`src/rtl/ddr2_cmd_timing_monitor.sv`:
```
// Passive DDR2 command-bus checker: per-bank state, cycle ages and JEDEC timing/protocol flags.
// Optional saturating violation counter enabled by defining DDR2_MON_VIOL_COUNT_EN.
module ddr2_cmd_timing_monitor #(
    parameter int unsigned DDR_BANK_WIDTH = 3,
    parameter int unsigned DDR_ADDR_WIDTH = 13,
    parameter int unsigned T_RCD          = 3,
    parameter int unsigned T_RP           = 3,
    parameter int unsigned T_RAS          = 8,
    parameter int unsigned T_RRD          = 2,
    parameter int unsigned T_FAW          = 10,
    parameter int unsigned T_RFC          = 26,
    parameter int unsigned T_REFI         = 1560,
    parameter int unsigned REFI_SLACK     = 8
) (
    input  logic                         ddr_clk,
    input  logic                         ddr_rst_n,
    input  logic                         ddr2_cke,
    input  logic                         ddr2_cs_n,
    input  logic                         ddr2_ras_n,
    input  logic                         ddr2_cas_n,
    input  logic                         ddr2_we_n,
    input  logic [DDR_BANK_WIDTH-1:0]    ddr2_ba,
    input  logic [DDR_ADDR_WIDTH-1:0]    ddr2_a,
    input  logic                         sticky_clr,
    output logic [7:0]                   viol_pulse,
    output logic [7:0]                   viol_sticky,
    output logic [2**DDR_BANK_WIDTH-1:0] bank_open,
    output logic                         refresh_due,
    output logic [15:0]                  viol_count
);

    localparam int unsigned NB = 2 ** DDR_BANK_WIDTH;
    localparam logic [7:0]  TRCD8 = 8'(T_RCD);
    localparam logic [7:0]  TRP8  = 8'(T_RP);
    localparam logic [7:0]  TRAS8 = 8'(T_RAS);
    localparam logic [7:0]  TRRD8 = 8'(T_RRD);
    localparam logic [7:0]  TFAW8 = 8'(T_FAW);
    localparam logic [7:0]  TRFC8 = 8'(T_RFC);
    localparam logic [15:0] REFI16     = 16'(T_REFI);
    localparam logic [15:0] REFI_LIM16 = 16'(T_REFI * (REFI_SLACK + 1));

    function automatic logic [7:0] age_inc(input logic [7:0] a);
        return (a == 8'hFF) ? a : a + 8'd1;
    endfunction

    logic       cmd_valid, is_act, is_rd, is_wr, is_pre, is_ref;
    logic [2:0] rcw;

    logic [NB-1:0] bank_open_q, bank_open_d;
    logic [7:0]    act_age_q [NB];
    logic [7:0]    act_age_d [NB];
    logic [7:0]    pre_age_q [NB];
    logic [7:0]    pre_age_d [NB];
    logic [7:0]    last_act_age_q, last_act_age_d;
    logic [7:0]    ref_age_q, ref_age_d;
    logic [7:0]    faw_age_q [4];
    logic [7:0]    faw_age_d [4];
    logic [3:0]    faw_vld_q, faw_vld_d;
    logic [15:0]   refi_cnt_q, refi_cnt_d;
    logic [7:0]    viol_d, viol_pulse_q, viol_sticky_q;

    logic unused_a;
    assign unused_a = ^{ddr2_a[DDR_ADDR_WIDTH-1:11], ddr2_a[9:0]};

    assign rcw       = {ddr2_ras_n, ddr2_cas_n, ddr2_we_n};
    assign cmd_valid = ddr2_cke & ~ddr2_cs_n;
    assign is_act    = cmd_valid && (rcw == 3'b011);
    assign is_rd     = cmd_valid && (rcw == 3'b101);
    assign is_wr     = cmd_valid && (rcw == 3'b100);
    assign is_pre    = cmd_valid && (rcw == 3'b010);
    assign is_ref    = cmd_valid && (rcw == 3'b001);

    always_comb begin
        viol_d         = '0;
        bank_open_d    = bank_open_q;
        last_act_age_d = age_inc(last_act_age_q);
        ref_age_d      = age_inc(ref_age_q);
        faw_vld_d      = faw_vld_q;
        refi_cnt_d     = (refi_cnt_q == 16'hFFFF) ? refi_cnt_q : refi_cnt_q + 16'd1;
        for (int i = 0; i < NB; i++) begin
            act_age_d[i] = age_inc(act_age_q[i]);
            pre_age_d[i] = age_inc(pre_age_q[i]);
        end
        for (int j = 0; j < 4; j++) begin
            faw_age_d[j] = age_inc(faw_age_q[j]);
        end

        if (is_act) begin
            if (bank_open_q[ddr2_ba])                       viol_d[7] = 1'b1;
            if (pre_age_q[ddr2_ba] < TRP8)                  viol_d[1] = 1'b1;
            if (last_act_age_q < TRRD8)                     viol_d[3] = 1'b1;
            if ((&faw_vld_q) && (faw_age_q[3] < TFAW8))     viol_d[4] = 1'b1;
            if (ref_age_q < TRFC8)                          viol_d[5] = 1'b1;
            bank_open_d[ddr2_ba] = 1'b1;
            act_age_d[ddr2_ba]   = 8'd1;
            last_act_age_d       = 8'd1;
            // Newest ACT enters at slot 0; slot 3 always holds the oldest of the last four.
            for (int j = 3; j > 0; j--) begin
                faw_age_d[j] = age_inc(faw_age_q[j-1]);
            end
            faw_age_d[0] = 8'd1;
            faw_vld_d    = {faw_vld_q[2:0], 1'b1};
        end

        if (is_rd || is_wr) begin
            if (!bank_open_q[ddr2_ba])               viol_d[7] = 1'b1;
            else if (act_age_q[ddr2_ba] < TRCD8)     viol_d[0] = 1'b1;
        end

        if (is_pre) begin
            for (int i = 0; i < NB; i++) begin
                if (ddr2_a[10] || (i == int'(ddr2_ba))) begin
                    if (bank_open_q[i] && (act_age_q[i] < TRAS8)) viol_d[2] = 1'b1;
                    bank_open_d[i] = 1'b0;
                    pre_age_d[i]   = 8'd1;
                end
            end
        end

        if (is_ref) begin
            if (|bank_open_q)        viol_d[7] = 1'b1;
            if (ref_age_q < TRFC8)   viol_d[5] = 1'b1;
            ref_age_d  = 8'd1;
            refi_cnt_d = '0;
        end

        // Edge-detect so a saturated counter does not re-flag every cycle.
        if ((refi_cnt_d == REFI_LIM16) && (refi_cnt_q != REFI_LIM16)) viol_d[6] = 1'b1;
    end

    always_ff @(posedge ddr_clk or negedge ddr_rst_n) begin
        if (!ddr_rst_n) begin
            bank_open_q    <= '0;
            last_act_age_q <= 8'hFF;
            ref_age_q      <= 8'hFF;
            faw_vld_q      <= '0;
            refi_cnt_q     <= '0;
            viol_pulse_q   <= '0;
            viol_sticky_q  <= '0;
            for (int i = 0; i < NB; i++) begin
                act_age_q[i] <= 8'hFF;
                pre_age_q[i] <= 8'hFF;
            end
            for (int j = 0; j < 4; j++) begin
                faw_age_q[j] <= 8'hFF;
            end
        end else begin
            bank_open_q    <= bank_open_d;
            last_act_age_q <= last_act_age_d;
            ref_age_q      <= ref_age_d;
            faw_vld_q      <= faw_vld_d;
            refi_cnt_q     <= refi_cnt_d;
            viol_pulse_q   <= viol_d;
            viol_sticky_q  <= (sticky_clr ? 8'h00 : viol_sticky_q) | viol_d;
            for (int i = 0; i < NB; i++) begin
                act_age_q[i] <= act_age_d[i];
                pre_age_q[i] <= pre_age_d[i];
            end
            for (int j = 0; j < 4; j++) begin
                faw_age_q[j] <= faw_age_d[j];
            end
        end
    end

`ifdef DDR2_MON_VIOL_COUNT_EN
    logic [15:0] viol_cnt_q;

    always_ff @(posedge ddr_clk or negedge ddr_rst_n) begin
        if (!ddr_rst_n) begin
            viol_cnt_q <= '0;
        end else if (sticky_clr) begin
            viol_cnt_q <= (viol_d != 8'h00) ? 16'd1 : 16'd0;
        end else if ((viol_d != 8'h00) && (viol_cnt_q != 16'hFFFF)) begin
            viol_cnt_q <= viol_cnt_q + 16'd1;
        end
    end

    assign viol_count = viol_cnt_q;
`else
    assign viol_count = 16'h0000;
`endif

    assign viol_pulse  = viol_pulse_q;
    assign viol_sticky = viol_sticky_q;
    assign bank_open   = bank_open_q;
    assign refresh_due = (refi_cnt_q >= REFI16);

endmodule

```
`config.mk`:
```
export PLATFORM = asap7
export DESIGN_NAME = ddr2_cmd_timing_monitor
export DESIGN_NICKNAME = d
export VERILOG_FILES = /design/src/rtl/ddr2_cmd_timing_monitor.sv
export SDC_FILE = /design/constraint.sdc
export NUM_CORES = 1
export LEC_CHECK = 0
export BUFFER_PORTS_ARGS = -buffer_cell BUFx2_ASAP7_75t_R
export CORE_MARGIN = 0.5
export CORE_UTILIZATION = 50
export CORNER = TC
export CTS_CLUSTER_SIZE = 10
export DETAILED_ROUTE_END_ITERATION = 16
export HOLD_SLACK_MARGIN = 5.0
export PLACE_DENSITY = 0.69
export SYNTH_ARGS = -nofsm -noshare
export SYNTH_HDL_FRONTEND = slang
export SYNTH_SLANG_ARGS = --single-unit
```
`constraint.sdc`:
```
# times in ps, capacitances in fF
create_clock -name ddr_clk -period 880 [get_ports ddr_clk]
set_input_delay 0 -clock ddr_clk [delete_from_list [all_inputs] [get_ports ddr_clk]]
set_output_delay 0 -clock ddr_clk [all_outputs]
set_load 3 [all_outputs]
```
==> results of run 1 <==
## placed cells by master (no fill, tap or decap), types with 3 or more instances in the layout
cell type,netlist,final
OA21x2,63,63
AND5x1,15,15
BUFx2,36,87
AND3x1,53,53
XNOR2x2,5,5
AOI221x1,3,3
AND2x2,49,49
OR3x1,115,115
OR5x1,18,18
OAI21x1,22,22
AND4x1,17,17
AOI21x1,19,19
BUFx4,0,3
DFFASRHQNx1,220,220
OR4x1,21,21
AO221x1,4,4
OA211x2,70,70
AOI211x1,5,5
AO21x1,48,48
INVx1,89,89
XOR2x2,21,21
NOR3x1,6,6
BUFx8,0,36
TIELOx1,1,16
TIEHIx1,1,220
NAND2x1,108,108
NOR2x1,50,50
OR2x2,44,44
AO32x1,5,5
## per-layer routing
metal	up-vias	wire (um)	GRT usage (%)
M1	4354	-	-
M3	606	1515	20.19
M4	69	272	2.090
M6	0	0	0
M5	0	67	1.721
M7	-	0	0
M2	6564	1223	25.79
## through the flow
step | hold slack [ps] | setup WS (ps) | cells
after floorplan | -26.67 | 562.2 | 1358
after global placement | 31.77 | 514.4 | 1492
after detailed placement | 32.36 | 514.7 | 1492
after CTS | 6.107 | 529.8 | 1583
after global routing | 6.071 | 521.4 | 1584
final | 10.22 | 528.5 | 1584
## final cells by class
cell class	count	area share, %
inverter	89	2.015
sequential	220	43.16
tap	134	2.022
clock buffer	45	3.607
clock inverter	1	0.03773
timing repair buffer	85	3.395
tie	236	5.342
multi-input combinational	774	40.42
## worst max-delay path by stage
stage             startpoint             end  slack (ps)  depth (start not counted)
2_1_floorplan  refi_cnt_q[0]   viol_pulse[6]         562                          6
3_3_place_gp      ddr2_ba[0]  viol_sticky[2]         514                          7
3_5_place_dp      ddr2_ba[0]  viol_sticky[2]         515                          7
4_1_cts        refi_cnt_q[0]  viol_sticky[6]         530                          7
5_1_grt        refi_cnt_q[0]  viol_sticky[6]         521                          7
6_report       refi_cnt_q[0]  viol_sticky[6]         529                          7
## power by group through the flow
stage / logic [mW] / registers (mW) / clock network (mW)
finish: 0.493 / 0.620 / 0.251
global route: 0.516 / 0.631 / 0.265
CTS: 0.492 / 0.619 / 0.255
detailed placement: 0.487 / 0.623 / 0
global placement: 0.478 / 0.622 / 0
floorplan: 0.449 / 0.603 / 0
## registers in the layout, indices dropped and copies added (netlist names), 8 cells and up
| name | flops |
|---|---|
| act_age_q | 64 |
| pre_age_q | 64 |
| faw_age_q | 32 |
| refi_cnt_q | 16 |
| bank_open | 8 |
| last_act_age_q | 8 |
| ref_age_q | 8 |
| viol_pulse | 8 |
| viol_sticky | 8 |
## Yosys cell counts
library cell	n	area share (%)
AO31x2	2	0.28
AO22x1	1	0.078
BUFx2	36	1.6
AOI21x1	19	1.3
OR5x1	18	1.2
XNOR2x2	5	0.48
OR2x2	44	2.3
AND5x2	1	0.17
AO221x1	4	0.35
AO33x2	1	0.087
OAI21x1	22	1.5
NAND2x1	108	5.6
NOR3x1	6	0.57
OA21x2	63	3.8
BUFx3	2	0.10
XOR2x2	21	2.0
AO32x1	5	0.35
AOI211x1	5	0.52
OA222x2	2	0.21
AND4x1	17	1.0
OR4x1	21	1.3
AND3x1	53	2.8
NAND3x1	1	0.095
NOR2x1	50	2.6
OR3x2	1	0.061
TIELOx1	1	0.026
INVx1	89	2.3
OA211x2	70	4.8
AND3x2	1	0.061
BUFx6f	1	0.087
TIEHIx1	1	0.026
OR4x2	1	0.069
AND3x4	1	0.12
AND2x2	49	2.5
DFFASRHQNx1	220	50
AOI221x1	3	0.36
AO21x1	48	2.5
NOR3x2	1	0.17
OR3x1	115	6.0
AND5x1	15	1.0
## worst max-delay path, cell delays in order, from the launching register on
cell	delay (ps)
DFFASRHQNx1	83
OR3x2	53
AND2x2	28
OR5x1	47
OR5x1	51
AOI211x1	25
AO31x2	28
BUFx2	17
## logic make-up after synthesis
kind of cell              Yosys count
DFF                               220
and+or+nand+nor                   503
other                               2
buffers and inverters             128
AOI/OAI and AO/OA                 245
xor gates and xnor gates           26
## what timing repair did
action,CTS,global route
endpoints found under the setup margin,0,0
hold endpoints to repair,263,2
hold buffers,45,1
==> summary.txt, run 1 <==
===============================================================================
Run status                                                         complete, but fails checks
Failing checks                                                       slew limit
Reg-to-reg critical path endpoint                                  viol_sticky[6]
Filler Cells Inserted                                                     1,784
Number of H-tree branching levels                                             1
Dominant combinational cell family by area after synthesis         simple AND/OR/NAND/NOR gates
Final layout net count                                                    1,458
Arrival time at the worst endpoint                                       434 ps
Library cell used as clock root buffer                                    BUFx4
Wire length per cell                                                   1.944 um
Maximum clock rate                                                    2.845 GHz
Sequential share of power                                                 45.5%
Worst skew pair latency                                                  102 ps
Number of iterations in the first detailed-routing pass                       4
Number of global-route vias before repair                                10,350
Die footprint                                                        374.5 um^2
Vias                                                                     11,590
Area of all sequential standard cells                                83.40 um^2
Max clock buf depth                                                           3
Final routed DRC violation total                                              0
Rows                                                                         67
Cell area after layout                                               193.2 um^2
Register-to-register setup slack                                         529 ps
Dpl hpwl                                                                2082 um
Internal Dissipation                                                   910.9 uW
Leakage power                                                          126.9 nW
Critical register-to-register path startpoint                      refi_cnt_q[0]
Final Setup Violations                                                        0
Switch share                                                             33.21%
Total gr overflow                                                             0
Die boundary width                                                     19.35 um
Portion of total power attributed to combinational logic                  36.1%
Worst hold start                                                      ddr2_we_n
Critical Path Sink Type                                                    flop
Pins Over Slew Limit                                                         43
Synthesized netlist cell count                                            1,124
Relative slew margins                                                   -10.02%
Slew at the pin closest to its max-slew limit                          352.1 ps
PortBufs                                                                     36
Cell count of the worst reg-to-reg path                                       7
Clk pin slew, worst setup/hold paths                                      16 ps
Hold Violations, Final                                                        0
Worst vdd rail ir drop                                               0.001658 V
Required time of the critical path                                       962 ps
Die height                                                             19.35 um
Sequential fraction of the synthesis area                                49.52%
Unique masters post-synth                                                    40
Worst Setup Path Type                                              flop to flop
Drt via density                                                           7.319
Antenna diodes                                                                0
Global-route wire length before repair                                  5009 um
Switching power summed over all nets                                   453.0 uW
Overall routing resource usage                                           10.13%
Total of warnings raised by yosys                                             1
CTS Buf Count                                                                28
End of the worst hold path                                         ref_age_q[7]
Total power divided by cell area                                   7059 nW/um^2
Crit path launch type                                                      flop
Final ANT Viol Nets                                                           0
Synthesized-area fraction occupied by xor and xnor cells                 2.476%
Clock tree from TritonCTS                                                 built
Worst hold path type                                               primary input to flop
Core region area                                                     331.2 um^2
Post-DP Area                                                         182.7 um^2
Final worst-path cycle share                                             39.94%
Shortest clock period the worst path allows after layout               351.5 ps
Number of stages on the worst hold path                                       5
Pin count of the biggest net entering global routing                        120
Num Clock Sinks                                                             220
Largest clock skew in the final design                                 8.250 ps
Initial standard-cell utilization of the core                            50.86%
Number of synthesized register bits                                         220
Mean cell area of the mapped netlist                                0.1498 um^2
Max-cap viol count                                                            0
Buffer count from post-CTS setup fixing                                       0
Final weighted congestion of routability-driven global placement         0.5498
Fraction of layout cells with a size suffix above 1                      27.17%
Total power                                                            1.364 mW
Highest net fanout along the worst path                                       7
Io pins                                                                      65
Total standard cell area after synthesis                             168.4 um^2
Summed negative setup slack over all endpoints                             0 ps
DR iter-0 viols                                                             357
Area share of and/or/nand/nor cells after synthesis                      27.67%
Multi-input logic area                                               78.11 um^2
Clock share of power                                                      18.4%
Area fraction in compound gates after synthesis                          16.22%
Routed WL                                                               3079 um
Finished Core Util                                                       58.35%
RSZ-0062 raised after global routing                                      false
Synthesis-to-finish area growth                                          14.72%
Adder-cell share of the synthesized area                                     0%
===============================================================================
No activity file was read; power rests on OpenSTA's default activity.
==> run 2, diff against run 1 <==
ABC_AREA = 1   (was default)
PLACE_DENSITY = 0.72   (was 0.69)
clock period = 310 ps   (was 880 ps; I/O delays follow)
==> run 2 against run 1 <==
  * The run now ends clean
  * Critical path depth increased by 3
  * Sequential share of layout area decreased by 4.1 points
  * Utilization rose by 1.0 points
  * Non-clock buffer count up 58
  * Worst setup slack lost 520 ps
  * Clock skew increased by 0.12 ps
  * Global-route usage fell by 0.16 points
  * Cell count grew 18%
  * Flip-flop and latch count stayed put
  * Register-to-register slack lost 520 ps
==> summary.txt, run 2 <==
===============================================================================
DR iter-0 viols                                                             210   was 357
Switch share                                                             35.29%   was 33.21%
Overall routing resource usage                                           9.978%   was 10.13%
Pin count of the biggest net entering global routing                         45   was 120
Global-route wire length before repair                                  5421 um   was 5009 um
PortBufs                                                                     36   unchanged
Largest clock skew in the final design                                 8.369 ps   was 8.250 ps
Worst vdd rail ir drop                                               0.005620 V   was 0.001658 V
Regs by FF count                                                   act_age_q (64), pre_age_q (64), faw_age_q (32)   unchanged
Number of global-route vias before repair                                11,370   was 10,350
Core region area                                                     359.3 um^2   was 331.2 um^2
Die height                                                             20.10 um   was 19.35 um
Internal Dissipation                                                   2.590 mW   was 910.9 uW
M2 Track Usage GR                                                        24.10%   was 25.79%
Total length of routed M4 wires                                          274 um   was 272 um
Drt via density                                                           6.682   was 7.319
Vias                                                                     12,440   was 11,590
GR Util M3                                                               21.28%   was 20.19%
Antenna diodes                                                                0   unchanged
Synthesis-to-finish area growth                                          17.01%   was 14.72%
Cell count of the worst reg-to-reg path                                      10   was 7
Fraction of layout cells with a size suffix above 1                      25.09%   was 27.17%
Sequential fraction of the synthesis area                                45.73%   was 49.52%
CTS Buf Count                                                                28   unchanged
Total of warnings raised by yosys                                             1   unchanged
Final weighted congestion of routability-driven global placement         0.5744   was 0.5498
Most frequently used flop master after synthesis                    DFFASRHQNx1   unchanged
Total gr overflow                                                             0   unchanged
Max clock buf depth                                                           3   unchanged
Slew at the pin closest to its max-slew limit                          206.3 ps   was 352.1 ps
Rows                                                                         70   was 67
Number of iterations in the first detailed-routing pass                       4   unchanged
Final routed DRC violation total                                              0   unchanged
Dominant cell type by area after synthesis                          DFFASRHQNx1   unchanged
Routed WL                                                               3290 um   was 3079 um
Total standard cell area after synthesis                             182.4 um^2   was 168.4 um^2
Arrival time at the worst endpoint                                       387 ps   was 434 ps
Mean cell area of the mapped netlist                                0.1368 um^2   was 0.1498 um^2
Unique masters post-synth                                                    41   was 40
Wl on M2                                                                1236 um   was 1223 um
Synthesized netlist cell count                                            1,333   was 1,124
Number of synthesized register bits                                         220   unchanged
Worst Setup Path Type                                              flop to flop   unchanged
Leakage power                                                          148.8 nW   was 126.9 nW
Ranking of synthesized cells by area                               DFFASRHQNx1 (46%), NAND2x1 (6.2%), NOR2x1 (5.7%)   was DFFASRHQNx1 (50%), OR3x1 (6.0%), NAND2x1 (5.6%)
Io pins                                                                      65   unchanged
Clock share of power                                                      18.8%   was 18.4%
Clk pin slew, worst setup/hold paths                                      15 ps   was 16 ps
Busiest grt layer                                                            M2   unchanged
CP peak stage delay                                                       64 ps   was 83 ps
Global routing usage on M4                                               1.756%   was 2.090%
Max-cap viol count                                                            0   unchanged
Num Clock Sinks                                                             220   unchanged
Area share of the largest cell type after synthesis                      45.73%   was 49.52%
Pins Over Slew Limit                                                          0   was 43
Hold Violations, Final                                                        0   unchanged
Cell Chain, Critical Path                                          INVx1 -> AOI22x1 -> OA211x2 -> OAI21x1 -> NAND2x1 -> BUFx2 -> BUFx2 -> BUFx2 -> NOR2x1 -> BUFx2   was OR3x2 -> AND2x2 -> OR5x1 -> OR5x1 -> AOI211x1 -> AO31x2 -> BUFx2
Share of synthesized registers carrying an async set or reset            100.0%   unchanged
Final worst-path cycle share                                             98.34%   was 39.94%
Routed M3 length                                                        1712 um   was 1515 um
Filler-free cell count of the finished design                             1,862   was 1,584
Clock tree from TritonCTS                                                 built   unchanged
Library cell used as clock root buffer                                    BUFx4   unchanged
Relative slew margins                                                    35.54%   was -10.02%
Number of stages on the worst hold path                                       7   was 5
Worst hold path type                                               primary input to flop   unchanged
Required time of the critical path                                       392 ps   was 962 ps
Switching power summed over all nets                                   1.413 mW   was 453.0 uW
Highest net fanout along the worst path                                       4   was 7
Die footprint                                                        403.9 um^2   was 374.5 um^2
Total power divided by cell area                                   18,760 nW/um^2   was 7059 nW/um^2
Portion of total power attributed to combinational logic                  42.3%   was 36.1%
Number of placed instances, taps included                                 1,757   was 1,492
Final layout net count                                                    1,728   was 1,458
Die boundary width                                                     20.10 um   was 19.35 um
Crit path launch type                                                      flop   unchanged
Commonest non-fill, non-tap cell in the layout                            INVx1
Shortest clock period the worst path allows after layout               304.9 ps   was 351.5 ps
Initial standard-cell utilization of the core                            50.76%   was 50.86%
Ranking of synthesized cells by instance count                     INVx1 (227), DFFASRHQNx1 (220), NAND2x1 (129)   was DFFASRHQNx1 (220), OR3x1 (115), NAND2x1 (108)
Run status                                                         finished, final reports clean   was complete, but fails checks
Dpl hpwl                                                                2446 um   was 2082 um
Final-layout worst hold slack                                          8.230 ps   was 10.22 ps
Highest-count cells in the layout ignoring fill and taps           INVx1 (226), DFFASRHQNx1 (220), TIEHIx1 (220)   was DFFASRHQNx1 (220), TIEHIx1 (220), OR3x1 (115)
Number of H-tree branching levels                                             1   unchanged
Maximum clock rate                                                    3.280 GHz   was 2.845 GHz
Final ANT Viol Nets                                                           0   unchanged
Wire length per cell                                                   1.767 um   was 1.944 um
Worst path slowest cell                                             DFFASRHQNx1   unchanged
Sequential share of power                                                 38.9%   was 45.5%
Final Setup Violations                                                        0   unchanged
Cell repeated most along the worst path                                   BUFx2   was OR5x1
Critical Path Sink Type                                                    flop   unchanged
Most frequent cell after synthesis                                        INVx1   was DFFASRHQNx1
Worst skew pair latency                                                  103 ps   was 102 ps
===============================================================================
==> run 2: changes by cell type in the layout (fill, tap and decap cells not counted), moves of 30 or more <==
cell,delta
INVx1,+137
OA21x2,+30
OR2x2,-38
AOI21x1,+31
AO21x1,+31
OR3x1,-54
NOR2x1,+68
BUFx3,+43
OA211x2,-51
==> run 2: worst paths after layout <==
| check | start | slack [ps] | end |
|---|---|---|---|
| worst max-delay path | bank_open[5] | 5 | viol_pulse[0] |
| worst min-delay path | ddr2_cs_n | 8 | viol_pulse[5] |
| worst max register to register | bank_open[5] | 5 | viol_pulse[0] |
| worst min register to register | faw_vld_q[0] | 57 | faw_vld_q[0] |
| max in group asynchronous | ddr_rst_n | 158 | pre_age_q[39] |
| min in group asynchronous | ddr_rst_n | 15 | refi_cnt_q[6] |
==> run 2: kinds of logic (layout without fill, tap and decap cells) <==
kind of cell | count (synthesis) | in the layout | synth area share, %
AO/OA/AOI/OAI | 312 | 312 | 18.50
flip-flops | 220 | 220 | 45.73
AND/OR/NAND/NOR | 492 | 492 | 25.34
XOR/XNOR | 35 | 35 | 3.078
buffers and inverters | 272 | 427 | 7.300
other | 2 | 236 | 0.04797
==> run 2: what timing repair did <==
item / 4_1_cts / 5_1_grt
hold endpoints to repair: 334 / 0
setup buffers: 0 / 3
hold buffers: 54 / 0
setup endpoints to repair: 0 / 4
==> run 2: layer usage <==
metal | share of wire [%] | vias up
M1 | - | 4808
M2 | 38 | 6945
M3 | 52 | 623
M4 | 8.3 | 66
M5 | 2.0 | 0
M6 | 0 | 0
M7 | 0 | -
==> run 2: stage by stage <==
stage               TNS [ps]  util [%]  instance area [um^2]  power (mW)  setup WS [ps]
floorplan                  0         -                 192.6       3.008          21.80
global placement           0     56.10                 201.5       3.214          14.70
detailed placement         0     56.10                 201.5       3.243          9.268
CTS                        0     59.31                 213.1       4.006          5.529
global route         -0.8437     59.40                 213.4       4.155        -0.5869
finish                     0     59.40                 213.4       4.003          5.132
==> run 2: area by class of cell <==
class / instances / area, um^2
repair buffers: 143 / 11.93
well taps: 140 / 4.082
fillers: 1882 / 145.9
inverters: 236 / 10.56
multi-input cells: 839 / 85.61
clock buffers: 48 / 7.480
tie cells: 236 / 10.32
flip-flops and latches: 220 / 83.40
==> run 2: power groups by stage <==
stage               Combinational, mW  Sequential, mW  Clock [mW]
floorplan                        1.45            1.56           0
global placement                 1.65            1.57           0
detailed placement               1.67            1.57           0
CTS                              1.69            1.56       0.761
global route                     1.78            1.58       0.792
finish                           1.69            1.56       0.751
==> run 2: worst max-delay path, delay by kind of cell (launching register included) <==
family / cells / cell delay (ps)
buffers and inverters: 5 / 113
AO/OA/AOI/OAI: 3 / 81
flip-flops: 1 / 64
AND/OR/NAND/NOR: 2 / 24
==> run 3, diff against run 2 <==
ABC_AREA = default   (was 1)
CORE_ASPECT_RATIO = 0.8   (was default)
CORE_UTILIZATION = 48   (was 50)
PLACE_DENSITY = 0.7   (was 0.72)
==> run 3 against run 2 <==
  * Die area is 3.5% lower
  * Via count is 1.8% lower
  * Worst hold slack better by 2.8 ps
  * Clock power is 16% lower
  * Sequential power is 7% higher
  * Wire length is 0.27% lower
  * Utilization is 1.5 points lower
  * Non-clock buffer count is 26 higher
  * Critical path depth is 4 lower
  * Count of clock-buffer cells in the layout is 10 lower
  * Register-to-register slack hardly changed
  * Largest cell class is now flip-flops and latches
  * Critical path type unchanged
  * Global-route usage is 0.083 points higher
==> summary.txt, run 3 (synthesis gave the netlist of run 1 again) <==
===============================================================================
Switch share                                                             33.45%   was 35.29%
Final Setup Violations                                                        0   unchanged
Final ANT Viol Nets                                                           0   unchanged
Total power divided by cell area                                   19,820 nW/um^2   was 18,760 nW/um^2
Maximum clock rate                                                    3.293 GHz   was 3.280 GHz
Worst vdd rail ir drop                                               0.007819 V   was 0.005620 V
Slew at the pin closest to its max-slew limit                          253.6 ps   was 206.3 ps
Core region area                                                     344.2 um^2   was 359.3 um^2
Max-cap viol count                                                            0   unchanged
Drt via density                                                           7.409   was 6.682
RSZ-0062 raised after global routing                                      false
Library cell used as clock root buffer                                    BUFx4   unchanged
Cell count of the worst reg-to-reg path                                       6   was 10
Worst Setup Path Type                                              flop to flop   unchanged
Synthesis-to-finish area growth                                          18.40%   was 17.01%
Worst hold path type                                               primary input to flop   unchanged
PortBufs                                                                     36   unchanged
Post-DP Area                                                         190.1 um^2   was 201.5 um^2
Critical Path Sink Type                                                    flop   unchanged
Regs by FF count                                                   act_age_q (64), pre_age_q (64), faw_age_q (32)   unchanged
Pins Over Slew Limit                                                          0   unchanged
Cell Chain, Critical Path                                          OR3x2 -> AND2x4 -> OR5x1 -> OR5x1 -> AOI211x1 -> AND3x2   was INVx1 -> AOI22x1 -> OA211x2 -> OAI21x1 -> NAND2x1 -> BUFx2 -> BUFx2 -> BUFx2 -> NOR2x1 -> BUFx2
Cell area after layout                                               199.4 um^2   was 213.4 um^2
Finished Core Util                                                       57.94%   was 59.40%
Portion of total power attributed to combinational logic                  41.9%   was 42.3%
Rows                                                                         61   was 70
Num Clock Sinks                                                             220   unchanged
Filler-free cell count of the finished design                             1,649   was 1,862
Vias                                                                     12,220   was 12,440
Run status                                                         finished, final reports clean   unchanged
Hold Violations, Final                                                        0   unchanged
Routed WL                                                               3281 um   was 3290 um
Fraction of layout cells with a size suffix above 1                      30.91%   was 25.09%
Final worst-path cycle share                                             97.96%   was 98.34%
Final routed DRC violation total                                              0   unchanged
Io pins                                                                      65   unchanged
Internal Dissipation                                                   2.630 mW   was 2.590 mW
Clock tree from TritonCTS                                                 built   unchanged
Die boundary width                                                     21.94 um   was 20.10 um
Pin count of the biggest net entering global routing                         52   was 45
Summed negative setup slack over all endpoints                             0 ps   unchanged
DR iter-0 viols                                                             280   was 210
Crit path launch type                                                      flop   unchanged
Final layout net count                                                    1,541   was 1,728
Setup crit end                                                     viol_pulse[6]   was viol_pulse[0]
Worst path slowest cell                                             DFFASRHQNx1   unchanged
Leakage power                                                          137.4 nW   was 148.8 nW
Highest net fanout along the worst path                                       3   was 4
Worst skew pair latency                                                   99 ps   was 103 ps
Post-placement setup slack                                            -5.569 ps   was 9.268 ps
Reg-to-reg critical path endpoint                                  viol_pulse[6]   was viol_pulse[0]
Final weighted congestion of routability-driven global placement         0.5812   was 0.5744
Die footprint                                                        389.6 um^2   was 403.9 um^2
CP peak stage delay                                                       69 ps   was 64 ps
Shortest clock period the worst path allows after layout               303.7 ps   was 304.9 ps
Global-route wire length before repair                                  5245 um   was 5421 um
CTS Buf Count                                                                27   was 28
Arrival time at the worst endpoint                                       383 ps   was 387 ps
Cell repeated most along the worst path                                   OR5x1   was BUFx2
Register-to-register setup slack                                           6 ps   was 5 ps
Wire length per cell                                                   1.990 um   was 1.767 um
Clock share of power                                                      15.9%   was 18.8%
Sequential share of power                                                 42.2%   was 38.9%
Largest clock skew in the final design                                 7.029 ps   was 8.369 ps
Highest-count cells in the layout ignoring fill and taps           DFFASRHQNx1 (220), TIEHIx1 (220), OR3x1 (115)   was INVx1 (226), DFFASRHQNx1 (220), TIEHIx1 (220)
Critical register-to-register path startpoint                      refi_cnt_q[2]   was bank_open[5]
Start point of the critical path                                   refi_cnt_q[2]   was bank_open[5]
Post-layout worst setup margin                                         6.323 ps   was 5.132 ps
Die height                                                             17.75 um   was 20.10 um
Overall routing resource usage                                           10.06%   was 9.978%
Dpl hpwl                                                                2309 um   was 2446 um
Number of placed instances, taps included                                 1,564   was 1,757
Antenna diodes                                                                0   unchanged
Relative slew margins                                                    20.74%   was 35.54%
Max clock buf depth                                                           3   unchanged
Number of iterations in the first detailed-routing pass                       4   unchanged
Required time of the critical path                                       389 ps   was 392 ps
Number of H-tree branching levels                                             1   unchanged
Total gr overflow                                                             0   unchanged
Switching power summed over all nets                                   1.322 mW   was 1.413 mW
Initial standard-cell utilization of the core                            48.93%   was 50.76%
Clk pin slew, worst setup/hold paths                                      15 ps   about the same
Number of global-route vias before repair                                10,750   was 11,370
===============================================================================
run 3: changes by cell type in the layout (fill, tap and decap cells not counted), moves of 12 or more:
cell     delta
BUFx2      -14
AOI21x1    -31
OR3x1      +54
OR5x1      +17
NOR2x1     -68
OA21x2     -30
OR4x1      +12
OA211x2    +51
NAND2x1    -21
AO21x1     -31
INVx1     -137
OAI21x1    -22
OR2x2      +38
BUFx3      +40
run 3: worst max-delay path: cells and delay by family, from the launching register on:
family / cells / cell delay, ps
AO/OA/AOI/OAI: 1 / 25
flip-flops: 1 / 69
AND/OR/NAND/NOR: 5 / 190
run 3: layout make-up:
class | count | area [um^2]
clock buffers | 38 | 5.715
multi-input cells | 774 | 78.24
flip-flops and latches | 220 | 83.40
clock inverters | 1 | 0.08748
tie cells | 236 | 10.32
inverters | 89 | 3.893
well taps | 122 | 3.558
repair buffers | 169 | 14.22
fillers | 1803 | 144.8
run 3: metal layers:
layer,track usage [%],vias to the layer above,wire length [um]
M2,26.30,6892,1284
M4,2.006,99,314
M3,19.55,712,1594
M7,0,-,0
M1,-,4514,-
M6,0,0,0
M5,1.856,0,88
run 3: what timing repair did:
item                       4_1_cts  5_1_grt
hold endpoints to repair       375        0
setup endpoints to repair        2        1
pin swaps                        7        4
resized for setup                2        0
cloned                           0        0
hold buffers                    42        0
setup buffers                    3        1
run 3: through the flow:
| step | total power [mW] | hold slack [ps] |
|---|---|---|
| detailed placement | 3.305 | 18.12 |
| finish | 3.953 | 11.05 |
| global route | 4.089 | 5.919 |
| CTS | 3.951 | 5.287 |
| floorplan | 2.987 | -26.67 |
| global placement | 3.276 | 17.84 |
run 3: how the worst min path moves through the flow:
stage / start / to / slack, ps / depth (start not counted)
3_3_place_gp: ddr_rst_n / faw_vld_q[3] / 18 / 1
6_report: ddr2_ba[2] / act_age_q[15] / 11 / 6
4_1_cts: ddr2_ba[2] / act_age_q[15] / 5 / 6
5_1_grt: ddr2_ba[2] / act_age_q[15] / 6 / 6
2_1_floorplan: ddr_rst_n / act_age_q[0] / -27 / 0
3_5_place_dp: ddr_rst_n / faw_vld_q[3] / 18 / 1
run 3: power groups by stage:
stage	sequential [mW]	clock, mW	combinational [mW]
final	1.67	0.628	1.66
after global routing	1.69	0.668	1.73
after CTS	1.66	0.637	1.65
after detailed placement	1.68	0	1.63
after global placement	1.68	0	1.60
after floorplan	1.71	0	1.28
